### config.mk
export PLATFORM = asap7
export DESIGN_NAME = cci_test_fiu_throttle
export DESIGN_NICKNAME = d
export VERILOG_FILES = /design/src/rtl/cci_test_fiu_throttle.sv
export SDC_FILE = /design/constraint.sdc
export NUM_CORES = 1
export LEC_CHECK = 0
export BUFFER_PORTS_ARGS = -buffer_cell BUFx2_ASAP7_75t_R
export CAP_MARGIN = 20
export CORE_MARGIN = 1
export CORE_UTILIZATION = 46
export CORNER = TC
export DETAILED_ROUTE_END_ITERATION = 8
export GPL_ROUTABILITY_DRIVEN = 0
export PLACE_DENSITY = 0.77
export SYNTH_ARGS = -nofsm -noshare
export SYNTH_HDL_FRONTEND = slang
export SYNTH_SLANG_ARGS = --single-unit
### constraint.sdc
# times in ps, capacitances in fF
create_clock -name clk -period 1139 [get_ports clk]
set_clock_uncertainty 10 [all_clocks]
set_input_delay 0 -clock clk [delete_from_list [all_inputs] [get_ports clk]]
set_output_delay 0 -clock clk [all_outputs]
set_load 0.5 [all_outputs]
### src/rtl/cci_test_fiu_throttle.sv
// cci_test_fiu_throttle: per-channel FIU in-flight line tracker driving forced almost-full with slack and hysteresis.
module cci_test_fiu_throttle_chan #(
    parameter int CNT_W       = 10,
    parameter int SLACK_LINES = 8,
    parameter int HYST_LINES  = 4
) (
    input  logic             clk,
    input  logic             reset_n,
    input  logic [2:0]       inc,
    input  logic [2:0]       dec,
    input  logic             limit_en,
    input  logic [CNT_W-1:0] limit,
    input  logic             clear_stats,
    output logic             force_af,
    output logic [CNT_W-1:0] active,
    output logic [CNT_W-1:0] peak,
    output logic             err_uf,
    output logic             err_of
);
    localparam int W = CNT_W + 2;
    localparam logic [W-1:0] MAXV = W'((1 << CNT_W) - 1);
    typedef enum logic {OPEN, THROTTLE} state_t;
    state_t state_q, state_d;
    logic [CNT_W-1:0] cnt_q, cnt_d, peak_q, peak_d;
    logic err_uf_q, err_uf_d, err_of_q, err_of_d;
    logic [W-1:0] nxt, lvl, lim_w;
    logic uf, of;
    // Two guard bits keep cur+inc-dec exact; the top bit doubles as the sign.
    always_comb begin
        nxt      = {2'b00, cnt_q} + W'(inc) - W'(dec);
        uf       = nxt[W-1];
        of       = !uf && (nxt > MAXV);
        cnt_d    = uf ? '0 : (of ? '1 : nxt[CNT_W-1:0]);
        lvl      = {2'b00, cnt_d} + W'(SLACK_LINES);
        lim_w    = {2'b00, limit};
        state_d  = state_q;
        if (state_q == OPEN && limit_en && lvl >= lim_w)
            state_d = THROTTLE;
        else if (state_q == THROTTLE && (!limit_en || (lvl + W'(HYST_LINES)) < lim_w))
            state_d = OPEN;
        peak_d   = (clear_stats || cnt_d > peak_q) ? cnt_d : peak_q;
        err_uf_d = uf || (err_uf_q && !clear_stats);
        err_of_d = of || (err_of_q && !clear_stats);
    end
    always_ff @(posedge clk or negedge reset_n) begin
        if (!reset_n) begin
            state_q  <= OPEN;
            cnt_q    <= '0;
            peak_q   <= '0;
            err_uf_q <= 1'b0;
            err_of_q <= 1'b0;
        end else begin
            state_q  <= state_d;
            cnt_q    <= cnt_d;
            peak_q   <= peak_d;
            err_uf_q <= err_uf_d;
            err_of_q <= err_of_d;
        end
    end
    assign force_af = (state_q == THROTTLE);
    assign active   = cnt_q;
    assign peak     = peak_q;
    assign err_uf   = err_uf_q;
    assign err_of   = err_of_q;
endmodule

module cci_test_fiu_throttle #(
    parameter int MAX_ACTIVE_LINES = 512,
    parameter int SLACK_LINES      = 8,
    parameter int HYST_LINES       = 4,
    parameter int CNT_W            = $clog2(MAX_ACTIVE_LINES) + 1
) (
    input  logic             clk,
    input  logic             reset_n,
    input  logic             c0_req_valid,
    input  logic [1:0]       c0_req_cl_len,
    input  logic             c0_rsp_valid,
    input  logic             c1_req_valid,
    input  logic             c1_rsp_valid,
    input  logic             c1_rsp_packed,
    input  logic [1:0]       c1_rsp_cl_num,
    input  logic             limit_en,
    input  logic [CNT_W-1:0] c0_limit,
    input  logic [CNT_W-1:0] c1_limit,
    input  logic             clear_stats,
    output logic             c0_force_almost_full,
    output logic             c1_force_almost_full,
    output logic [CNT_W-1:0] c0_active_lines,
    output logic [CNT_W-1:0] c1_active_lines,
    output logic [CNT_W-1:0] c0_peak_lines,
    output logic [CNT_W-1:0] c1_peak_lines,
    output logic [1:0]       err_underflow,
    output logic [1:0]       err_overflow
);
    logic [2:0] c0_inc, c0_dec, c1_inc, c1_dec;
    always_comb begin
        c0_inc = c0_req_valid ? {1'b0, c0_req_cl_len} + 3'd1 : 3'd0;
        c0_dec = {2'b00, c0_rsp_valid};
        c1_inc = {2'b00, c1_req_valid};
        c1_dec = c1_rsp_valid ? (c1_rsp_packed ? {1'b0, c1_rsp_cl_num} + 3'd1 : 3'd1) : 3'd0;
    end
    cci_test_fiu_throttle_chan #(.CNT_W(CNT_W), .SLACK_LINES(SLACK_LINES), .HYST_LINES(HYST_LINES)) u_c0 (
        .clk(clk), .reset_n(reset_n), .inc(c0_inc), .dec(c0_dec),
        .limit_en(limit_en), .limit(c0_limit), .clear_stats(clear_stats),
        .force_af(c0_force_almost_full), .active(c0_active_lines), .peak(c0_peak_lines),
        .err_uf(err_underflow[0]), .err_of(err_overflow[0])
    );
    cci_test_fiu_throttle_chan #(.CNT_W(CNT_W), .SLACK_LINES(SLACK_LINES), .HYST_LINES(HYST_LINES)) u_c1 (
        .clk(clk), .reset_n(reset_n), .inc(c1_inc), .dec(c1_dec),
        .limit_en(limit_en), .limit(c1_limit), .clear_stats(clear_stats),
        .force_af(c1_force_almost_full), .active(c1_active_lines), .peak(c1_peak_lines),
        .err_uf(err_underflow[1]), .err_of(err_overflow[1])
    );
endmodule

==> impl_results.md, run 1 <==
* Status: complete, no violations
* Ys async rst share at 100%
* Critical-path cell list: INVx2, AND2x2, XNOR2x2, FAx1, OR2x2, OA21x2, OA211x2, AND2x2, AO21x1, OA21x2, XNOR2x2, OA211x2, AO222x2, AO222x2, BUFx2, AOI221x1, BUFx2
* Worst path max stage delay at 93 ps
* Num rows at 46
* Initial core utilization at a little under half
* Cells after Synth at between 500 and 600
* Slew headroom at between 20% and 30%
* Worst path required time at between 1000 and 1500 ps
* RSZ-0062 raised after global routing: false
* Clk pwr share at 4.8%
* Unique masters post-synth at 43
* Setup violators final at 0
* Clock Path Buffers at 2
* Seq pwr share at between 10% and 20%
* Dpl hpwl at 1.27 mm
* IO Count at 79
* Final Cycle Share at approximately 64%
* CTS buffer count at 5
* Chip Height at about 15 um
* Top sig layer: M5
* Seq/Total Area, Yosys at 24.0%
* Pwr Total at 0.599 mW
* Pre-Repair DR Iteration Count at 4
* Non-Filler Instances at approximately 800
* Combinational power share at 77.9%
* Routed len/inst at a little under 2 um
* Flop and latch count out of synthesis at 46
* DR WL M4 at about 120 um
* DRT Wirelength at 1.55 mm
* Overall Global Routing Usage at under 10%
* Share of the synthesized area in the top cell type at about a quarter
* Number of global-route vias before repair at between 5,000 and 6,000
* Internal Power at 0.340 mW
* Critical Path AT at approximately 760 ps
* Post-layout net count at around 740
* M3 routed WL at 795 um
* Placed Cells incl. Taps at ~770
* Fin util at 53.3%
* Slew Limit Fails at 0
* # diodes at 0
* Peak VDD IR at ~1600 uV
* CP max FO at 19
* Max Freq at about 1400 MHz
* CP bufs+invs at 3
* DRT M2 WL at between 500 and 600 um
* DRT antenna net count at 0
* Detailed-route DRC error count at 0
* Area of the core at roughly 160 sq um
* Clk slew on worst S/H paths at ~31 ps
* Layout fillers at between 800 and 900
* DR vias/cell at around 7.3
* First-pass GRT wire length at ~2.5 mm
* Leak pwr at between 60 and 70 nW
* Largest net degree at the start of global routing at 47
* Die X at 14.6 um
* Ys Warns at 1
* Synth area leader: DFFASRHQNx1
* Congestion Overflow GR at 0
* Root Buffer: BUFx4
* Top FF cell, synth: DFFASRHQNx1
* Cell Area, Synth at 72.6 sq um
* Mean Syn Cell Area at ~0.12 sq um
* CP max stage cell: DFFASRHQNx1
* Reported net switching power at approximately 0.26 mW
* Fin Hold WS at between 0.4 and 0.5 ps
* Crit path kind: flip-flop to flip-flop
* Worst-Skew Late Latency at approximately 60 ps
* I/O Buffers at slightly below 80
* Post-CTS setup repair buffer count at 0
* CTS tree: built
* Total number of vias at between 5,000 and 6,000
* Synth area leaders: DFFASRHQNx1, XNOR2x2, AO21x1
* Critical path endpoint category: flip-flop
* Cell with the most instances after synthesis: INVx1
* Setup TNS at 0 ps
* P per Cell Area at 7210 mW/mm^2
* Hold Vio Cnt, Final at 0
* Most instantiated cells after synthesis: INVx1, AO21x1, DFFASRHQNx1
* Die Area at 212 sq um
* Share of layout cells above drive strength 1 at a little over two fifths
* Max-Cap Viols at 0
* P&R area growth vs syn at 14.4%
* Sw Ratio at between 40 and 50%
* H-tree levels at 2
* Crit-path leading delay family: compound AO/OA/AOI/OAI gates
* CP startpoint kind: flip-flop
* Slew @ Worst Pin at approximately 230 ps
* Worst hold path class: input port to flip-flop
* Drt initial violations at approximately 130
* Min Tclk post-route at approximately 730 ps
* Clock sinks at 46
==> sequential cells by signal, indices dropped and copies added (netlist names) <==
name,cells
u_c0.peak,10
u_c1.err_of,1
u_c1.force_af,1
u_c0.err_of,1
u_c0.active,10
u_c1.err_uf,1
u_c0.err_uf,1
u_c1.peak,10
u_c0.force_af,1
u_c1.active,10
==> routing by layer <==
layer	GRT usage [%]	vias to the layer above
M4	1.88	56
M5	1.74	0
M3	18.6	315
M2	20.1	3205
M7	0	-
M1	-	2238
M6	0	0
==> power groups by stage <==
stage,Combinational [mW],Clock [mW],Sequential [mW]
global placement,0.453,0,0.104
finish,0.466,0.0285,0.104
CTS,0.466,0.0288,0.104
global route,0.487,0.0302,0.105
detailed placement,0.461,0,0.105
floorplan,0.415,0,0.0953
==> logic make-up (layout without fill, tap and decap cells) <==
group                    count (synthesis)  count (layout)  synth area share [%]
flip-flops                              46              46                  24.0
XOR/XNOR                                48              48                  10.6
AO/OA/AOI/OAI                          174             174                  29.0
buffers and inverters                  109             184                  8.06
AND/OR/NAND/NOR                        192             192                  24.9
adder cells (fa/ha/maj)                 17              17                  3.38
other                                    1              46                0.0603
==> worst paths after layout <==
kind | start | endpoint | slack, ps | cells past startpoint
worst max register to register | u_c1.active[0] | u_c1.force_af | 409 | 17
worst min-delay path | clear_stats | u_c1.err_of | 0.5 | 5
worst min register to register | u_c0.err_of | u_c0.err_of | 58 | 2
max in group asynchronous | reset_n | u_c0.active[0] | 1058 | 4
worst max-delay path | u_c1.active[0] | u_c1.force_af | 409 | 17
min in group asynchronous | reset_n | u_c0.active[8] | 2 | 4
==> cell usage in the layout (no fill, tap or decap), types with 4 or more instances in the layout <==
cell	instances
XNOR2x2	39
AOI221x1	4
BUFx2	97
BUFx4	5
AND3x1	23
OR4x1	8
TIEHIx1	46
AOI22x1	4
AND2x2	35
OA211x2	22
INVx1	76
AOI21x1	11
DFFASRHQNx1	46
NAND3x1	7
OA22x2	5
OAI21x1	10
OR3x1	25
OR2x2	30
AO21x1	57
NOR2x1	22
NAND2x1	20
OR5x1	4
OA21x2	25
AO221x1	7
XOR2x2	8
AND5x1	5
AND4x1	9
OA31x2	7
MAJx2	14
AO32x1	4
==> worst reg2reg max path, stage delays in order (launching register included) <==
cell and delay, ps:
DFFASRHQNx1 93, INVx2 20, AND2x2 25, XNOR2x2 38, FAx1 46, OR2x2 38
OA21x2 26, OA211x2 50, AND2x2 61, AO21x1 59, OA21x2 42, XNOR2x2 38
OA211x2 31, AO222x2 42, AO222x2 42, BUFx2 20, AOI221x1 14, BUFx2 20
==> area by class of cell <==
class                           instances  area, sq um  share of cell area [%]
Clock buffer                            5        0.510                   0.615
Clock inverter                          3        0.554                   0.667
Inverter                               79         3.50                    4.22
Multi-Input combinational cell        431         49.2                    59.3
Sequential cell                        46         17.4                    21.0
Tap cell                               92         2.68                    3.23
Tie cell                               46         2.01                    2.42
Timing Repair Buffer                   97         7.07                    8.52
==> repair_timing <==
item,in CTS,in global routing
hold endpoints to repair,56,0
hold buffers,19,0
resized for setup,0,0
==> metrics by stage <==
step | area, sq um | worst slack [ps]
global route | 83.0 | 395
finish | 83.0 | 409
global placement | 80.6 | 458
CTS | 83.0 | 418
detailed placement | 80.6 | 441
floorplan | 74.5 | 501
No activity file was read; power rests on OpenSTA's default activity.
==> run 2, diff against run 1 <==
- clock period: 1139 -> 765 ps (I/O delays scaled with it)
==> impl_results.md, run 2 (same netlist as run 1, synthesis figures left out) <==
* RSZ-0062 raised after global routing: false
* Largest net degree at the start of global routing at 47
* DRT Wirelength at 1.54 mm
* Multi-input logic area at 49.2 sq um
* Crit path kind: flip-flop to flip-flop
* P&R area growth vs syn at 14.0%
* Leak pwr at a little over 60 nW
* Max Freq at between 1000 and 1500 MHz
* Fin util at 53.2%
* Peak VDD IR at between 2000 and 3000 uV
* Register area at around 17 sq um
* Area of the core at roughly 160 sq um
* Critical-path cell list: INVx2, AND2x2, XNOR2x2, FAx1, OR2x2, OA21x2, OA211x2, AND2x2, AO21x1, OA21x2, XNOR2x2, OA211x2, AO222x2, AO222x2, BUFx2, AOI221x1, BUFx2
* Worst-Skew Late Latency at 61 ps
* Overall Global Routing Usage at a little under 9%
* Post-layout net count at ~740
* Slew Limit Fails at 0
* DRT antenna net count at 0
* Max-Cap Viols at 0
* CP startpoint kind: flip-flop
* Worst hold path class: input port to async pin
* Setup violators final at 0
* First-pass GRT wire length at between 2 and 2.5 mm
* Share of layout cells above drive strength 1 at between 40% and 50%
* CP max FO at 19
* Slew @ Worst Pin at between 200 and 250 ps
* Final Cycle Share at a little over nine tenths
* I/O Buffers at 78
* Layout fillers at ~860
* Clock sinks at 46
* R2R setup slack at 28 ps
* Detailed-route DRC error count at 0
* CP max stage cell: DFFASRHQNx1
* CTS buffer count at 5
* Status: complete, no violations
* Congestion Overflow GR at 0
* Min Tclk post-route at 737 ps
* Die Area at roughly 210 sq um
* Worst path max stage delay at a little over 90 ps
* Critical Path AT at 772 ps
* Num rows at 46
* CTS tree: built
* Critical path endpoint category: flip-flop
* Fin Hold WS at between 0.15 and 0.2 ps
* Slew headroom at between 30% and 40%
* Most frequent cells in the layout: BUFx2, INVx1, AO21x1, DFFASRHQNx1, TIEHIx1
* IO Count at 79
* Die X at between 10 and 15 um
* Commonest non-fill, non-tap cell in the layout: BUFx2
* Number of global-route vias before repair at around 5,500
* Dpl hpwl at between 1 and 1.5 mm
* Pre-Repair DR Iteration Count at 4
* Initial core utilization at 46.6%
* Clock Path Buffers at 2
* Drt initial violations at roughly 180
* Total number of vias at slightly below 6,000
* PostCTS Resize Cnt at 0
* Worst path required time at around 800 ps
* Routed len/inst at approximately 1.9 um
* P per Cell Area at approximately 11,000 mW/mm^2
* Chip Height at 14.6 um
* # diodes at 0
* Clk slew on worst S/H paths at around 32 ps
* DR vias/cell at between 7 and 8
* H-tree levels at 2
* Post-CTS setup repair buffer count at 0
* Setup TNS at 0 ps
* Hold Vio Cnt, Final at 0
* Root Buffer: BUFx4
-- run 2: path summary, 6_finish.rpt --
check,from,to,depth (start not counted)
max,u_c1.active[0],u_c1.force_af,17
min,reset_n,u_c0.active[7],3
max reg2reg,u_c1.active[0],u_c1.force_af,17
min reg2reg,u_c1.err_uf,u_c1.err_uf,2
max in group asynchronous,reset_n,u_c1.active[6],3
min in group clk,limit_en,u_c1.force_af,6
-- run 2: what timing repair did --
action,in CTS,in global routing
endpoints found under the hold margin,56,0
hold buffers,18,0
setup endpoints to repair,0,0
-- run 2: critical path: cells and delay by family (launching register included) --
family	cells	cell delay [ps]
buf+inv	3	60
simple gates	3	126
flops	1	92
fa+ha+maj	1	48
xor+xnor	2	76
compound gates	8	301
-- run 2: metrics by stage --
step                      worst slack [ps]  power (mW)  area, sq um  instances
after floorplan                        127       0.759         74.5        632
after global placement                81.1       0.829         80.6        772
after detailed placement              63.3       0.840         80.6        772
after CTS                             34.9       0.888         82.7        798
after global routing                  9.80       0.926         82.7        798
final                                 27.7       0.887         82.7        798
-- run 2: cell type report --
type	count	share of cell area, %
tie cells	46	2.43
clock inverters	3	0.423
multi-input cells	431	59.5
flip-flops and latches	46	21.1
repair buffers	96	8.46
inverters	79	4.23
well taps	92	3.24
clock buffers	5	0.617
-- run 2: metal layers --
metal | GRT usage, % | up-vias | wire, um
M7 | 0 | - | 0
M6 | 0 | 0 | 0
M5 | 1.84 | 0 | 45
M4 | 2.01 | 56 | 144
M3 | 18.5 | 332 | 775
M2 | 19.8 | 3148 | 570
M1 | - | 2236 | -
-- run 2: power by group --
part / leakage, nW / internal, mW / switching (mW)
sequential: 8.38 / 0.115 / 0.0392
clock: 1.06 / 0.0148 / 0.0273
combinational: 52.2 / 0.377 / 0.315
total: 61.6 / 0.506 / 0.381
